$ cat config.mk
export PLATFORM = asap7
export DESIGN_NAME = mem_arbiter_flat
export DESIGN_NICKNAME = d
export VERILOG_FILES = /design/src/rtl/mem_arbiter_if.sv /design/src/rtl/mem_arbiter.sv /design/src/flat_wrapper.sv
export SDC_FILE = /design/constraint.sdc
export NUM_CORES = 1
export LEC_CHECK = 0
export ABC_CLOCK_PERIOD_IN_PS = 1103
export BUFFER_PORTS_ARGS = -buffer_cell BUFx3_ASAP7_75t_R
export CAP_MARGIN = 5
export CORE_ASPECT_RATIO = 1.4
export CORE_MARGIN = 1
export CORE_UTILIZATION = 56
export CORNER = WC
export DETAILED_ROUTE_END_ITERATION = 6
export GPL_TIMING_DRIVEN = 0
export PLACE_DENSITY = 0.95
export REMOVE_ABC_BUFFERS = 1
export SYNTH_ARGS = -nofsm -noshare
export SYNTH_HDL_FRONTEND = slang
export SYNTH_SLANG_ARGS = --single-unit
$ cat constraint.sdc
# times in ps, capacitances in fF
create_clock -name clk -period 1103 [get_ports clk]
set_input_delay 55.15 -clock clk [delete_from_list [all_inputs] [get_ports clk]]
set_output_delay 55.15 -clock clk [all_outputs]
set_load 10 [all_outputs]
$ cat src/rtl/mem_arbiter_if.sv
// Bus bundle for mem_arbiter: fetch port, load/store port and the memory ce/busy/valid port.
// master = arbiter view, slave = environment view (requesters plus memory).
interface mem_arbiter_if;
    logic        if_req;
    logic [31:0] if_addr;
    logic        if_done;
    logic        if_fault;
    logic [31:0] if_rdata;

    logic        ls_req;
    logic        ls_we;
    logic [2:0]  ls_funct3;
    logic [31:0] ls_addr;
    logic [31:0] ls_wdata;
    logic        ls_done;
    logic        ls_fault;
    logic [31:0] ls_rdata;

    logic        mem_ce;
    logic [2:0]  mem_funct3;
    logic [31:0] mem_addr;
    logic [31:0] mem_datain;
    logic        mem_memwrite;
    logic [31:0] mem_dataout;
    logic        mem_busy;
    logic        mem_valid;
    logic        mem_fault;

    modport master (
        input  if_req, if_addr,
        output if_done, if_fault, if_rdata,
        input  ls_req, ls_we, ls_funct3, ls_addr, ls_wdata,
        output ls_done, ls_fault, ls_rdata,
        output mem_ce, mem_funct3, mem_addr, mem_datain, mem_memwrite,
        input  mem_dataout, mem_busy, mem_valid, mem_fault
    );

    modport slave (
        output if_req, if_addr,
        input  if_done, if_fault, if_rdata,
        output ls_req, ls_we, ls_funct3, ls_addr, ls_wdata,
        input  ls_done, ls_fault, ls_rdata,
        input  mem_ce, mem_funct3, mem_addr, mem_datain, mem_memwrite,
        output mem_dataout, mem_busy, mem_valid, mem_fault
    );
endinterface

$ cat src/rtl/mem_arbiter.sv
// Two-master memory front end: load/store has priority over fetch, one access at a time,
// ce released for at least one cycle between accesses, watchdog-bounded ISSUE phase.
module mem_arbiter #(
    parameter int unsigned TIMEOUT_CYCLES = 4096
) (
    input  logic          clk,
    input  logic          reset,
    mem_arbiter_if.master bus
);
    typedef enum logic [1:0] {IDLE, ISSUE, RELEASE} state_t;

    localparam logic [15:0] WD_LAST = 16'(TIMEOUT_CYCLES - 1);

    state_t      state, state_nxt;
    logic        owner_ls, owner_ls_nxt;
    logic        seen_busy, seen_busy_nxt;
    logic [15:0] watchdog, watchdog_nxt;

    logic        mem_ce_nxt;
    logic [2:0]  mem_funct3_nxt;
    logic [31:0] mem_addr_nxt;
    logic [31:0] mem_datain_nxt;
    logic        mem_memwrite_nxt;
    logic        if_done_nxt, if_fault_nxt;
    logic [31:0] if_rdata_nxt;
    logic        ls_done_nxt, ls_fault_nxt;
    logic [31:0] ls_rdata_nxt;

    // Completion terms, only meaningful while in ISSUE; fault > read > write > timeout.
    logic cmp_read, cmp_write, cmp_timeout, complete, complete_fault, take_rdata;
    assign cmp_read       = bus.mem_valid;
    assign cmp_write      = seen_busy & ~bus.mem_busy;
    assign cmp_timeout    = (watchdog == WD_LAST);
    assign complete       = bus.mem_fault | cmp_read | cmp_write | cmp_timeout;
    assign complete_fault = bus.mem_fault | (~cmp_read & ~cmp_write & cmp_timeout);
    assign take_rdata     = ~bus.mem_fault & cmp_read;

    // State and all registered outputs.
    always_ff @(posedge clk or negedge reset) begin
        if (!reset) begin
            state            <= IDLE;
            owner_ls         <= 1'b0;
            seen_busy        <= 1'b0;
            watchdog         <= '0;
            bus.mem_ce       <= 1'b1;
            bus.mem_funct3   <= '0;
            bus.mem_addr     <= '0;
            bus.mem_datain   <= '0;
            bus.mem_memwrite <= 1'b0;
            bus.if_done      <= 1'b0;
            bus.if_fault     <= 1'b0;
            bus.if_rdata     <= '0;
            bus.ls_done      <= 1'b0;
            bus.ls_fault     <= 1'b0;
            bus.ls_rdata     <= '0;
        end else begin
            state            <= state_nxt;
            owner_ls         <= owner_ls_nxt;
            seen_busy        <= seen_busy_nxt;
            watchdog         <= watchdog_nxt;
            bus.mem_ce       <= mem_ce_nxt;
            bus.mem_funct3   <= mem_funct3_nxt;
            bus.mem_addr     <= mem_addr_nxt;
            bus.mem_datain   <= mem_datain_nxt;
            bus.mem_memwrite <= mem_memwrite_nxt;
            bus.if_done      <= if_done_nxt;
            bus.if_fault     <= if_fault_nxt;
            bus.if_rdata     <= if_rdata_nxt;
            bus.ls_done      <= ls_done_nxt;
            bus.ls_fault     <= ls_fault_nxt;
            bus.ls_rdata     <= ls_rdata_nxt;
        end
    end

    // Next-state: IDLE -> ISSUE on any request, ISSUE -> RELEASE on completion, RELEASE -> IDLE.
    always_comb begin
        state_nxt = state;
        unique case (state)
            IDLE:    if (bus.ls_req || bus.if_req) state_nxt = ISSUE;
            ISSUE:   if (complete) state_nxt = RELEASE;
            RELEASE: state_nxt = IDLE;
            default: state_nxt = IDLE;
        endcase
    end

    // Next values of registered outputs and bookkeeping; done/fault default low for a 1-cycle pulse.
    always_comb begin
        owner_ls_nxt     = owner_ls;
        seen_busy_nxt    = seen_busy;
        watchdog_nxt     = watchdog;
        mem_ce_nxt       = bus.mem_ce;
        mem_funct3_nxt   = bus.mem_funct3;
        mem_addr_nxt     = bus.mem_addr;
        mem_datain_nxt   = bus.mem_datain;
        mem_memwrite_nxt = bus.mem_memwrite;
        if_done_nxt      = 1'b0;
        if_fault_nxt     = 1'b0;
        if_rdata_nxt     = bus.if_rdata;
        ls_done_nxt      = 1'b0;
        ls_fault_nxt     = 1'b0;
        ls_rdata_nxt     = bus.ls_rdata;
        unique case (state)
            IDLE: begin
                if (bus.ls_req) begin
                    owner_ls_nxt     = 1'b1;
                    mem_funct3_nxt   = bus.ls_funct3;
                    mem_addr_nxt     = bus.ls_addr;
                    mem_datain_nxt   = bus.ls_wdata;
                    mem_memwrite_nxt = bus.ls_we;
                    mem_ce_nxt       = 1'b0;
                    seen_busy_nxt    = 1'b0;
                    watchdog_nxt     = '0;
                end else if (bus.if_req) begin
                    owner_ls_nxt     = 1'b0;
                    mem_funct3_nxt   = 3'b010;
                    mem_addr_nxt     = bus.if_addr;
                    mem_datain_nxt   = '0;
                    mem_memwrite_nxt = 1'b0;
                    mem_ce_nxt       = 1'b0;
                    seen_busy_nxt    = 1'b0;
                    watchdog_nxt     = '0;
                end
            end
            ISSUE: begin
                seen_busy_nxt = seen_busy | bus.mem_busy;
                watchdog_nxt  = watchdog + 16'd1;
                if (complete) begin
                    mem_ce_nxt = 1'b1;
                    if (owner_ls) begin
                        ls_done_nxt  = 1'b1;
                        ls_fault_nxt = complete_fault;
                        if (take_rdata) ls_rdata_nxt = bus.mem_dataout;
                    end else begin
                        if_done_nxt  = 1'b1;
                        if_fault_nxt = complete_fault;
                        if (take_rdata) if_rdata_nxt = bus.mem_dataout;
                    end
                end
            end
            RELEASE: mem_ce_nxt = 1'b1;
            default: mem_ce_nxt = 1'b1;
        endcase
    end
endmodule
$ cat src/flat_wrapper.sv
// flat-port wrapper written by rule: the top's interface ports become plain ports
module mem_arbiter_flat 
#(
    parameter int unsigned TIMEOUT_CYCLES = 4096
)
  (clk, reset, bus_if_req, bus_if_addr, bus_if_done, bus_if_fault, bus_if_rdata, bus_ls_req, bus_ls_we, bus_ls_funct3, bus_ls_addr, bus_ls_wdata, bus_ls_done, bus_ls_fault, bus_ls_rdata, bus_mem_ce, bus_mem_funct3, bus_mem_addr, bus_mem_datain, bus_mem_memwrite, bus_mem_dataout, bus_mem_busy, bus_mem_valid, bus_mem_fault);
  mem_arbiter_if bus_i ();
  input  logic clk;
  input  logic reset;
  input wire logic [$bits(bus_i.if_req)-1:0] bus_if_req;
  input wire logic [$bits(bus_i.if_addr)-1:0] bus_if_addr;
  output wire logic [$bits(bus_i.if_done)-1:0] bus_if_done;
  output wire logic [$bits(bus_i.if_fault)-1:0] bus_if_fault;
  output wire logic [$bits(bus_i.if_rdata)-1:0] bus_if_rdata;
  input wire logic [$bits(bus_i.ls_req)-1:0] bus_ls_req;
  input wire logic [$bits(bus_i.ls_we)-1:0] bus_ls_we;
  input wire logic [$bits(bus_i.ls_funct3)-1:0] bus_ls_funct3;
  input wire logic [$bits(bus_i.ls_addr)-1:0] bus_ls_addr;
  input wire logic [$bits(bus_i.ls_wdata)-1:0] bus_ls_wdata;
  output wire logic [$bits(bus_i.ls_done)-1:0] bus_ls_done;
  output wire logic [$bits(bus_i.ls_fault)-1:0] bus_ls_fault;
  output wire logic [$bits(bus_i.ls_rdata)-1:0] bus_ls_rdata;
  output wire logic [$bits(bus_i.mem_ce)-1:0] bus_mem_ce;
  output wire logic [$bits(bus_i.mem_funct3)-1:0] bus_mem_funct3;
  output wire logic [$bits(bus_i.mem_addr)-1:0] bus_mem_addr;
  output wire logic [$bits(bus_i.mem_datain)-1:0] bus_mem_datain;
  output wire logic [$bits(bus_i.mem_memwrite)-1:0] bus_mem_memwrite;
  input wire logic [$bits(bus_i.mem_dataout)-1:0] bus_mem_dataout;
  input wire logic [$bits(bus_i.mem_busy)-1:0] bus_mem_busy;
  input wire logic [$bits(bus_i.mem_valid)-1:0] bus_mem_valid;
  input wire logic [$bits(bus_i.mem_fault)-1:0] bus_mem_fault;
  assign bus_i.if_req = bus_if_req;
  assign bus_i.if_addr = bus_if_addr;
  assign bus_if_done = bus_i.if_done;
  assign bus_if_fault = bus_i.if_fault;
  assign bus_if_rdata = bus_i.if_rdata;
  assign bus_i.ls_req = bus_ls_req;
  assign bus_i.ls_we = bus_ls_we;
  assign bus_i.ls_funct3 = bus_ls_funct3;
  assign bus_i.ls_addr = bus_ls_addr;
  assign bus_i.ls_wdata = bus_ls_wdata;
  assign bus_ls_done = bus_i.ls_done;
  assign bus_ls_fault = bus_i.ls_fault;
  assign bus_ls_rdata = bus_i.ls_rdata;
  assign bus_mem_ce = bus_i.mem_ce;
  assign bus_mem_funct3 = bus_i.mem_funct3;
  assign bus_mem_addr = bus_i.mem_addr;
  assign bus_mem_datain = bus_i.mem_datain;
  assign bus_mem_memwrite = bus_i.mem_memwrite;
  assign bus_i.mem_dataout = bus_mem_dataout;
  assign bus_i.mem_busy = bus_mem_busy;
  assign bus_i.mem_valid = bus_mem_valid;
  assign bus_i.mem_fault = bus_mem_fault;
  mem_arbiter #(.TIMEOUT_CYCLES(TIMEOUT_CYCLES)) u_core (.clk(clk), .reset(reset), .bus(bus_i));
endmodule
$ cat asap7_excerpts/config.mk
# Excerpt of asap7/config.mk
# The design's config.mk overrides what is set with ?=.
export DONT_USE_CELLS          = *x1p*_ASAP7* *xp*_ASAP7*
export DONT_USE_CELLS          += SDF* ICG*
export IO_PLACER_H             ?= M4
export IO_PLACER_V             ?= M5
export MIN_ROUTING_LAYER       ?= M2
export MIN_CLK_ROUTING_LAYER   ?= M4
export MAX_ROUTING_LAYER       ?= M7
$ cat asap7_excerpts/tech.lef
# Excerpt of asap7/lef/asap7_tech_1x_201209.lef
LAYER M2
  TYPE ROUTING ;
  DIRECTION HORIZONTAL ;
  WIDTH 0.018 ;
  PITCH 0.045 0.036 ;
END M2
LAYER M3
  TYPE ROUTING ;
  DIRECTION VERTICAL ;
  PITCH 0.036 ;
  WIDTH 0.018 ;
END M3
LAYER M4
  TYPE ROUTING ;
  DIRECTION HORIZONTAL ;
  PITCH 0.048 ;
  WIDTH 0.024 ;
END M4
LAYER M5
  TYPE ROUTING ;
  DIRECTION VERTICAL ;
  PITCH 0.048 ;
  WIDTH 0.024 ;
END M5
LAYER M6
  TYPE ROUTING ;
  DIRECTION HORIZONTAL ;
  PITCH 0.064 ;
  WIDTH 0.032 ;
END M6
LAYER M7
  TYPE ROUTING ;
  DIRECTION VERTICAL ;
  PITCH 0.064 ;
  WIDTH 0.032 ;
  TYPE ROUTING ;
  DIRECTION VERTICAL ;
END M7
# Excerpt of asap7/lef/asap7sc7p5t_28_R_1x_220121a.lef
SITE asap7sc7p5t
  CLASS CORE ;
  SIZE 0.054 BY 0.270 ;
END asap7sc7p5t
$ cat asap7_excerpts/setRC.tcl
# Excerpt of asap7/setRC.tcl
# Resistance in kohm and capacitance in fF, per um of wire. Final timing uses extracted values instead.
set_layer_rc -layer M2 -resistance 4.62311E-02 -capacitance 1.84542E-01
set_layer_rc -layer M3 -resistance 3.63251E-02 -capacitance 1.53955E-01
set_layer_rc -layer M4 -resistance 2.03083E-02 -capacitance 1.89434E-01
set_layer_rc -layer M5 -resistance 1.93005E-02 -capacitance 1.71593E-01
set_layer_rc -layer M6 -resistance 1.18619E-02 -capacitance 1.76146E-01
set_layer_rc -layer M7 -resistance 1.25311E-02 -capacitance 1.47030E-01
set_wire_rc -signal -resistance 3.23151E-02 -capacitance 1.73323E-01
set_wire_rc -clock -resistance 5.13971E-02 -capacitance 1.44549E-01
$ cat asap7_excerpts/cells.lib
/* Excerpt of the cell library that the flow read, with its values unchanged. It holds, for a
   selection of cell families, the type with the most total area after synthesis (run 1). Some cells
   of the worst setup path after synthesis (run 1) are included. Delay tables are given for some
   arcs of that path. Further tables are examples, with their first few index points only. All files
   have the units and conditions of the first. Other cells, attributes and tables are omitted. */
/* asap7/lib/NLDM/asap7sc7p5t_AO_RVT_SS_nldm_211120.lib.gz */
library (asap7sc7p5t_AO_RVT_SS_nldm_211120) {
  delay_model : table_lookup;
  capacitive_load_unit (1,ff);
  leakage_power_unit : "1pW";
  time_unit : "1ps";
  voltage_unit : "1V";
  input_threshold_pct_fall : 50;
  input_threshold_pct_rise : 50;
  nom_temperature : 100;
  nom_voltage : 0.63;
  output_threshold_pct_fall : 50;
  output_threshold_pct_rise : 50;
  slew_lower_threshold_pct_fall : 10;
  slew_lower_threshold_pct_rise : 10;
  slew_upper_threshold_pct_fall : 90;
  slew_upper_threshold_pct_rise : 90;
  operating_conditions (PVT_0P63V_100C) {
    process : 1;
    temperature : 100;
    voltage : 0.63;
  }
  cell (AO21x1_ASAP7_75t_R) {
    area : 0.08748;
    leakage_power () {
      value : 1595.57;
    }
    pin (Y) {
      direction : output;
      function : "(A1 * A2) + (B)";
    }
    pin (A1) {
      direction : input;
      capacitance : 0.514506;
      rise_capacitance : 0.514506;
      fall_capacitance : 0.50706;
    }
    pin (A2) {
      direction : input;
      capacitance : 0.528252;
      rise_capacitance : 0.528014;
      fall_capacitance : 0.528252;
    }
    pin (B) {
      direction : input;
      capacitance : 0.529141;
      rise_capacitance : 0.525341;
      fall_capacitance : 0.529141;
    }
  }
}
/* asap7/lib/NLDM/asap7sc7p5t_INVBUF_RVT_SS_nldm_220122.lib.gz */
library (asap7sc7p5t_INVBUF_RVT_SS_nldm_211120) {
  lu_table_template (delay_template_7x7_x1) {
    variable_1 : input_net_transition;
    variable_2 : total_output_net_capacitance;
  }
  cell (BUFx6f_ASAP7_75t_R) {
    area : 0.1458;
    pin (Y) {
      direction : output;
      function : "A";
      timing () {
        related_pin : "A";
        timing_sense : positive_unate;
        timing_type : combinational;
        cell_fall (delay_template_7x7_x1) {
          index_1 ("5, 10, 20, 40, 80, 160, 320");
          index_2 ("2.88, 5.76, 11.52, 23.04, 46.08, 92.16, 184.32");
          values ( \
            "23.4347, 26.8166, 32.4494, 42.4492, 61.4884, 99.0754, 174.014", \
            "25.3251, 28.6431, 34.2268, 44.2316, 63.2571, 100.827, 175.808", \
            "28.8082, 32.1925, 37.8381, 47.8333, 66.8814, 104.484, 179.415", \
            "35.6888, 39.0962, 44.7122, 54.6717, 73.7153, 111.175, 186.126", \
            "45.8207, 49.4843, 55.4354, 65.6246, 84.6795, 122.125, 197.015", \
            "59.1864, 63.2342, 69.599, 80.1976, 99.4632, 136.81, 211.456", \
            "76.2117, 80.7925, 87.8708, 99.0524, 118.571, 156.154, 230.7" \
          );
        }
      }
    }
    pin (A) {
      direction : input;
      capacitance : 1.11924;
      rise_capacitance : 1.11924;
      fall_capacitance : 1.11802;
    }
  }
  cell (INVx1_ASAP7_75t_R) {
    area : 0.04374;
    leakage_power () {
      value : 707.158;
    }
    pin (Y) {
      direction : output;
      function : "!A";
    }
    pin (A) {
      direction : input;
      capacitance : 0.578766;
      rise_capacitance : 0.578766;
      fall_capacitance : 0.578112;
    }
  }
}
/* asap7/lib/NLDM/asap7sc7p5t_SEQ_RVT_SS_nldm_220123.lib */
library (asap7sc7p5t_SEQ_RVT_SS_nldm_220123) {
  lu_table_template (delay_template_7x7) {
    variable_1 : input_net_transition;
    variable_2 : total_output_net_capacitance;
  }
  power_lut_template (passive_power_template_7x1) {
    variable_1 : input_transition_time;
  }
  cell (DFFASRHQNx1_ASAP7_75t_R) {
    area : 0.37908;
    leakage_power () {
      value : 4004.39;
    }
    pin (QN) {
      direction : output;
      function : "IQN";
      timing () {
        related_pin : "CLK";
        timing_sense : non_unate;
        timing_type : rising_edge;
        cell_fall (delay_template_7x7) {
          index_1 ("5, 10, 20, 40, 80, 160, 320");
          index_2 ("0.72, 1.44, 2.88, 5.76, 11.52, 23.04, 46.08");
          values ( \
            "80.3453, 89.6984, 103.894, 124.444, 157.11, 215.258, 327.35", \
            "82.1774, 91.5516, 105.75, 126.286, 158.988, 217.08, 329.112", \
            "85.879, 95.2297, 109.433, 129.978, 162.66, 220.817, 332.963", \
            "92.7843, 102.134, 116.347, 136.878, 169.595, 227.733, 339.94", \
            "103.8, 113.186, 127.4, 147.952, 180.674, 238.76, 350.848", \
            "119.48, 128.851, 143.06, 163.615, 196.357, 254.443, 366.515", \
            "141.763, 151.05, 165.217, 185.76, 218.484, 276.574, 388.898" \
          );
        }
      }
    }
    pin (CLK) {
      direction : input;
      capacitance : 0.433982;
      rise_capacitance : 0.433982;
      fall_capacitance : 0.433396;
      internal_power () {
        when : "(!D * !RESETN * !SETN * !QN)";
        rise_power (passive_power_template_7x1) {
          index_1 ("5, 10");
          values ( \
            "0.212268, 0.210696" \
          );
        }
      }
    }
    pin (D) {
      direction : input;
      capacitance : 0.527811;
      rise_capacitance : 0.527811;
      fall_capacitance : 0.521693;
    }
    pin (RESETN) {
      direction : input;
      capacitance : 0.704025;
      rise_capacitance : 0.704025;
      fall_capacitance : 0.701066;
    }
    pin (SETN) {
      direction : input;
      capacitance : 1.02641;
      rise_capacitance : 1.02641;
      fall_capacitance : 1.0259;
    }
    ff (IQN,IQNN) {
      clear : "!SETN";
      clocked_on : "CLK";
      next_state : "!D";
      preset : "!RESETN";
    }
  }
}
/* asap7/lib/NLDM/asap7sc7p5t_SIMPLE_RVT_SS_nldm_211120.lib.gz */
library (asap7sc7p5t_SIMPLE_RVT_SS_nldm_211120) {
  lu_table_template (delay_template_7x7_x1) {
    variable_1 : input_net_transition;
    variable_2 : total_output_net_capacitance;
  }
  cell (NOR2x1_ASAP7_75t_R) {
    area : 0.08748;
    leakage_power () {
      value : 1352.53;
    }
    pin (Y) {
      direction : output;
      function : "(!A * !B)";
    }
    pin (A) {
      direction : input;
      capacitance : 0.940205;
      rise_capacitance : 0.913092;
      fall_capacitance : 0.940205;
    }
    pin (B) {
      direction : input;
      capacitance : 0.955654;
      rise_capacitance : 0.955654;
      fall_capacitance : 0.953931;
    }
  }
  cell (OR5x1_ASAP7_75t_R) {
    area : 0.11664;
    pin (Y) {
      direction : output;
      function : "(A) + (B) + (C) + (D) + (E)";
      timing () {
        related_pin : "C";
        timing_sense : positive_unate;
        timing_type : combinational;
        cell_fall (delay_template_7x7_x1) {
          index_1 ("5, 10, 20, 40, 80, 160, 320");
          index_2 ("0.72, 1.44, 2.88, 5.76, 11.52, 23.04, 46.08");
          values ( \
            "67.2311, 74.3255, 85.5181, 103.583, 134.48, 191.606, 303.324", \
            "68.2751, 75.3588, 86.5638, 104.606, 135.54, 192.641, 304.344", \
            "70.1291, 77.1945, 88.3659, 106.487, 137.389, 194.478, 306.2", \
            "73.5133, 80.5999, 91.7795, 109.844, 140.758, 197.896, 309.604", \
            "80.0134, 87.1486, 98.3086, 116.329, 147.309, 204.452, 316.158", \
            "89.2119, 96.6654, 108.36, 126.848, 158.507, 215.865, 327.598", \
            "103.04, 110.902, 123.088, 142.452, 174.522, 232.659, 344.902" \
          );
        }
      }
    }
    pin (A) {
      direction : input;
      capacitance : 0.483058;
      rise_capacitance : 0.483058;
      fall_capacitance : 0.480976;
    }
    pin (B) {
      direction : input;
      capacitance : 0.434739;
      rise_capacitance : 0.428503;
      fall_capacitance : 0.434739;
    }
    pin (C) {
      direction : input;
      capacitance : 0.433194;
      rise_capacitance : 0.425076;
      fall_capacitance : 0.433194;
    }
    pin (D) {
      direction : input;
      capacitance : 0.434474;
      rise_capacitance : 0.424912;
      fall_capacitance : 0.434474;
    }
    pin (E) {
      direction : input;
      capacitance : 0.47167;
      rise_capacitance : 0.461119;
      fall_capacitance : 0.47167;
    }
  }
}
# The excerpt's cells in the synthesized netlist (run 1)
# synth_cells_by_type
cell,n,area_um2
DFFASRHQNx1,157,59.516
INVx1,179,7.829
AO21x1,74,6.474
NOR2x1,69,6.036
BUFx6f,1,0.146
OR5x1,1,0.117
types not in the excerpt (28),247,26.084
all cells,728,106.201

# Slew, load and delay along the worst setup path after synthesis (run 1)
# Ideal clock, no wire load.
# synth_launch
kind,register -> register
launch_clock_arrival_ps,0.0
# synth_path_arcs
cell,arc,edge_in_out,input_slew_ps,load_fF,arc_delay_ps,t_out_ps
DFFASRHQNx1,CLK to QN,rise to fall,0.0,3.43,105.9,105.9
OR5x1,C to Y,fall to fall,65.2,1.12,81.5,187.5
BUFx6f,A to Y,fall to fall,31.2,6.35,36.6,224.1
OR4x1,A to Y,fall to fall,18.3,2.26,64.1,288.2
OA211x2,A2 to Y,fall to fall,38.3,0.51,53.8,342.0
OR3x1,B to Y,fall to fall,19.7,0.52,44.0,386.1
# synth_path_end
t_arrival_ps,386.1
required_time_ps,1090.1
path_slack_ps,704.0

==> results of run 1 <==
per-stage QoR:
stage / setup WS [ps] / total power [mW]
floorplan: 430 / 0.644
global placement: 249 / 0.774
detailed placement: 509 / 0.789
CTS: 502 / 0.923
global route: 471 / 0.959
finish: 480 / 0.940
worst paths after layout:
kind	endpoint	depth (start not counted)
max	u_core.bus.if_rdata[21]	10
min	u_core.bus.mem_addr[13]	5
max reg2reg	u_core.bus.if_rdata[21]	10
min reg2reg	u_core.bus.mem_addr[20]	1
max in group asynchronous	u_core.bus.mem_ce	5
min in group asynchronous	u_core.bus.if_rdata[13]	5
worst max-delay path, cell delays in order (launching register included):
cell and delay, ps:
DFFASRHQNx1 128, INVx2 52, AND5x1 122, BUFx6f 58, BUFx6f 34, BUFx6f 34
BUFx6f 35, BUFx6f 37, BUFx6f 40, NOR2x1 24, AO21x1 40
power breakdown:
part | switching [mW] | total [mW] | leakage, nW | internal (mW)
Clock | 0.0597 | 0.118 | 97.8 | 0.0578
Sequential | 0.0465 | 0.268 | 367 | 0.221
Combinational | 0.367 | 0.555 | 1200 | 0.187
layout by cell type (no fill, tap or decap), types with 3 or more instances in the layout:
master,synthesis,layout
AND2x2,4,4
AND3x1,7,7
AND4x1,3,3
AND5x1,3,3
AO21x1,74,74
AO22x1,35,35
AOI21x1,34,34
BUFx10,0,16
BUFx2,32,210
BUFx3,9,274
BUFx6f,1,25
DFFASRHQNx1,157,157
INVx1,179,179
INVx4,0,4
INVx6,0,3
NAND2x1,38,38
NOR2x1,69,69
OA211x2,33,33
OA21x2,9,9
OAI21x1,8,8
OR2x2,5,5
OR3x1,9,9
OR4x1,3,3
TIEHIx1,1,157
area by class of cell:
class                           count  area share [%]
Inverter                          180            4.85
Clock inverter                     14            1.34
Tap cell                          120            2.15
Tie cell                          157            4.22
Sequential cell                   157            36.6
Timing Repair Buffer              511            27.0
Clock buffer                       18            2.11
Multi-Input combinational cell    348            21.8
flip-flops by register name, summed over array words and instances, names as in the netlist, 2 cells and up:
register / cells
u_core.watchdog: 16
u_core.bus.mem_addr: 32
u_core.bus.mem_funct3: 3
u_core.bus.mem_datain: 32
u_core.bus.ls_rdata: 32
u_core.bus.if_rdata: 32
u_core.state: 2
cell families after synthesis:
| logic type | count (synthesis) | share of synthesized area, % |
|---|---|---|
| compound gates | 203 | 21.1 |
| buf+inv | 222 | 10.5 |
| flops | 157 | 56.0 |
| xor+xnor | 1 | 0.151 |
| simple gates | 144 | 12.2 |
| other cells | 1 | 0.0412 |
per-layer routing:
metal / vias to the layer above / track usage (%)
M7: - / 0
M6: 0 / 0
M5: 0 / 7.12
M4: 213 / 6.93
M3: 1258 / 35.6
M2: 5167 / 33.2
M1: 3428 / -
==> impl_metrics.yaml, run 1 <==
floorplan:
  initial_core_util_pct: 56.5
  row_count: 60
  io_pins: 276
  dieWidth_um: 13.6
  coreArea_sq_um: 188
  die_h_um: 18.3
  die_area_sq_um: 249
clocking:
  numClockSinks: 157
  worstSkewPairLatency_ps: 126
  cts_max_level: 4
  cts_resized: 0
  clk_path_buf_depth: 2
  cts_setup_buffers: 0
  root_buffer: "BUFx4"
  ctsHoldBuffers: 208
  cts_buffers: 17
  cts_tree: "built"
  clk_pin_slew_ps: 26
route:
  drc: 0
  wl_per_cell_um: 2.30
  antenna_left: 0
  routed_via_density: 6.69
  dr_wl_m3_um: 1760
  drt_pass1_iterations: 4
  drtIter0Drc: 303
  via_count: 10100
  postRouteWirelength_um: 3460
  top_layer_used: "M5"
  wl_m4_um: 591
  m2_length_um: 892
sta:
  worst_pin_slew_ps: 295
  fin_setup_tns_ps: 0
  fin_hold_ws_ps: 5.24
  layout_min_cycle_time_ps: 623
  relSlewSlack_pct: 7.91
  setup_viol: 0
  max_freq_ghz: 1.60
  period_share_pct: 56.5
  rsz0062_at_grt: "no"
  finalMaxSlewViolations: 0
  hold_viol_final: 0
  fin_skew_ps: 8.54
placement:
  gp_congestion: 0.575
  dp.cells: 1264
  dpl.hpwl_um: 1950
  place_area_sq_um: 142
  io_buffers: 275
synthesis:
  synth_top_area_cell: "DFFASRHQNx1"
  synthCells: 728
  seq_area_frac_synth_pct: 56.0
  yosys_warnings: 1
  synthTopCellsByCount: "INVx1, DFFASRHQNx1, AO21x1"
  avgSynthCellArea_sq_um: 0.146
  synth_area_leaders: "DFFASRHQNx1, INVx1, AO21x1"
  ys.flop_type: "DFFASRHQNx1"
  ys_types: 34
  yosysMostFrequentCell: "INVx1"
  synthesis.area_sq_um: 106
  synth.top_cell.area_share_pct: 56.0
  ys_ff_latch: 157
  ys_async_sr_fraction_pct: 100
final_layout:
  nFillCells: 555
  diodes: 0
  final_nets: 1511
  design_area_sq_um: 163
  multi_input_area_sq_um: 35.5
  register_area_sq_um: 59.5
  finalNonFillerCells: 1505
  syn_to_final_growth_pct: 53.3
  drive_gt1_share_pct: 43.2
  final_util_pct: 86.6
critical_path:
  crit_path_end_kind: "register"
  rr_startpoint: "u_core.state[0]"
  cp_max_fo: 11
  cp.arrival_ps: 739
  path_class: "register to register"
  rrSetupSlack_ps: 480
  crit_required_ps: 1219
  critPathLaunchType: "register"
  crit_start: "u_core.state[0]"
grt:
  grt_overflow: 0
  grt_max_degree: 72
  grt_pass1_vias: 9656
  track_usage_pct: 16.8
  grt_first_pass_wirelength_um: 5220
status:
  status: "finished clean"
power_and_ir_drop:
  cellLeakagePower_nw: 1670
  vdd_drop_max_v: 0.00223
  power.density_nw_per_um2: 5780
job:
  max_cap_violations: 0
hold_path:
  hp-class: "primary input to register"
  hp-start: "bus_ls_addr[13]"
No activity file was read; power rests on OpenSTA's default activity.
==> run 2: changes to the inputs <==
- ABC_CLOCK_PERIOD_IN_PS: 1103 -> 570
- CORE_UTILIZATION: 56 -> 47
- PLACE_DENSITY: 0.95 -> 0.89
- clock period: 1103 -> 570 ps (I/O delays scaled with it)
==> impl_metrics.yaml, run 2 (synthesis gave the netlist of run 1 again) <==
status:
  status: "finished clean"
hold_path:
  hp-start: "bus_ls_addr[4]"
  hp-class: "primary input to register"
final_layout:
  nFillCells: 733
  layout_common_cells: "BUFx2, BUFx3, INVx1"
  drive_gt1_share_pct: 49.8
  syn_to_final_growth_pct: 66.2
  diodes: 0
  final_util_pct: 79.6
  final_common_cell: "BUFx2"
  finalNonFillerCells: 1695
  final_nets: 1691
power_and_ir_drop:
  cell_internal_pwr_mw: 1.01
  p_sw_uw: 940
  switching_share_pct: 48.2
  clkPwrFrac_pct: 12.3
  vdd_drop_max_v: 0.00355
  combPwrFrac_pct: 61.3
  power.total_mw: 1.95
  cellLeakagePower_nw: 1860
  power.density_nw_per_um2: 11100
  pwr-share-seq_pct: 26.4
route:
  drtIter0Drc: 345
  drt_pass1_iterations: 4
  routed_via_density: 6.31
  m2_length_um: 965
  via_count: 10700
  dr_wl_m3_um: 1980
  drc: 0
  wl_m4_um: 499
  postRouteWirelength_um: 3670
  wl_per_cell_um: 2.16
  antenna_left: 0
floorplan:
  row_count: 65
  coreArea_sq_um: 222
  io_pins: 276
  die_h_um: 19.8
  dieWidth_um: 14.7
  die_area_sq_um: 291
  initial_core_util_pct: 47.9
critical_path:
  rrSetupSlack_ps: 17
  crit_start: "u_core.state[0]"
  worstReg2RegEnd: "u_core.bus.if_rdata[30]"
  crit_path_end_kind: "register"
  rr_startpoint: "u_core.state[0]"
  cp.arrival_ps: 645
  crit_path_end: "u_core.bus.if_rdata[30]"
  crit_required_ps: 662
  cp_max_fo: 10
  rr_worst_depth: 9
  path_class: "register to register"
  critPathLaunchType: "register"
clocking:
  worstSkewPairLatency_ps: 126
  numClockSinks: 157
  cts_tree: "built"
  cts_max_level: 4
  clk_path_buf_depth: 2
  root_buffer: "BUFx4"
  cts_buffers: 17
  clk_pin_slew_ps: 26
sta:
  fin_skew_ps: 8.28
  period_share_pct: 97.0
  rsz0062_at_grt: "no"
  setup_viol: 0
  fin_ws_ps: 17.3
  worst_pin_slew_ps: 295
  max_freq_ghz: 1.81
  layout_min_cycle_time_ps: 553
  hold_viol_final: 0
  relSlewSlack_pct: 7.83
  finalMaxSlewViolations: 0
grt:
  track_usage_pct: 13.7
  grt_overflow: 0
  grt_max_degree: 67
  grt_pass1_vias: 9486
  grt_first_pass_wirelength_um: 4980
placement:
  dpl.hpwl_um: 1920
  dp.cells: 1273
  dpl_worst_slack_ps: -4.08
  gp_congestion: 0.572
  io_buffers: 275
job:
  max_cap_violations: 0
[run 2: final cells by class]
class / instances / area, sq um / share of cell area [%]
inverters: 180 / 7.89 / 4.47
clock inverters: 8 / 1.25 / 0.710
well taps: 130 / 3.79 / 2.15
tie cells: 157 / 6.87 / 3.89
multi-input cells: 348 / 35.5 / 20.1
clock buffers: 24 / 4.55 / 2.58
flip-flops and latches: 157 / 59.5 / 33.7
repair buffers: 691 / 57.2 / 32.4
[run 2: power by group through the flow]
stage | sequential (mW) | clock (mW) | combinational [mW]
after CTS | 0.507 | 0.238 | 1.10
after floorplan | 0.502 | 0 | 0.743
after global placement | 0.509 | 0 | 0.981
after global routing | 0.520 | 0.248 | 1.23
after detailed placement | 0.513 | 0 | 1.01
final | 0.516 | 0.240 | 1.20
[run 2: worst max-delay path, cell delays in order (launching register included)]
cell         delay [ps]
DFFASRHQNx1         101
INVx2                41
AND5x1               99
BUFx6f               51
BUFx6f               36
BUFx6f               35
BUFx6f               35
BUFx6f               37
BUFx6f               37
AO21x1               38
[run 2: stage by stage]
stage / hold WS (ps) / area, sq um / TNS (ps)
6_report: 4.60 / 177 / 0
2_1_floorplan: -14.3 / 110 / -8438
5_1_grt: 1.83 / 177 / 0
3_5_place_dp: 49.2 / 142 / -9.63
3_3_place_gp: 61.0 / 138 / -27966
4_1_cts: -47.1 / 167 / 0
[run 2: worst min path at each step]
stage                                      endpoint  cells after the start
after floorplan                   u_core.bus.mem_ce                      0
after global placement    u_core.bus.mem_datain[16]                      2
after detailed placement    u_core.bus.mem_addr[23]                      1
after CTS                    u_core.bus.mem_addr[9]                      4
after global routing       u_core.bus.mem_datain[0]                      5
final                        u_core.bus.mem_addr[4]                      6
[run 2: what timing repair did]
action                                 CTS  global route
hold buffers                           263           122
setup buffers                            1             2
setup endpoints to repair                5             5
endpoints found under the hold margin  295            36
[run 2: layer usage]
layer | GRT usage [%] | part of all wire [%]
M4 | 5.72 | 14
M2 | 25.4 | 26
M5 | 6.16 | 6.1
M3 | 29.8 | 54
M7 | 0 | 0
M6 | 0 | 0
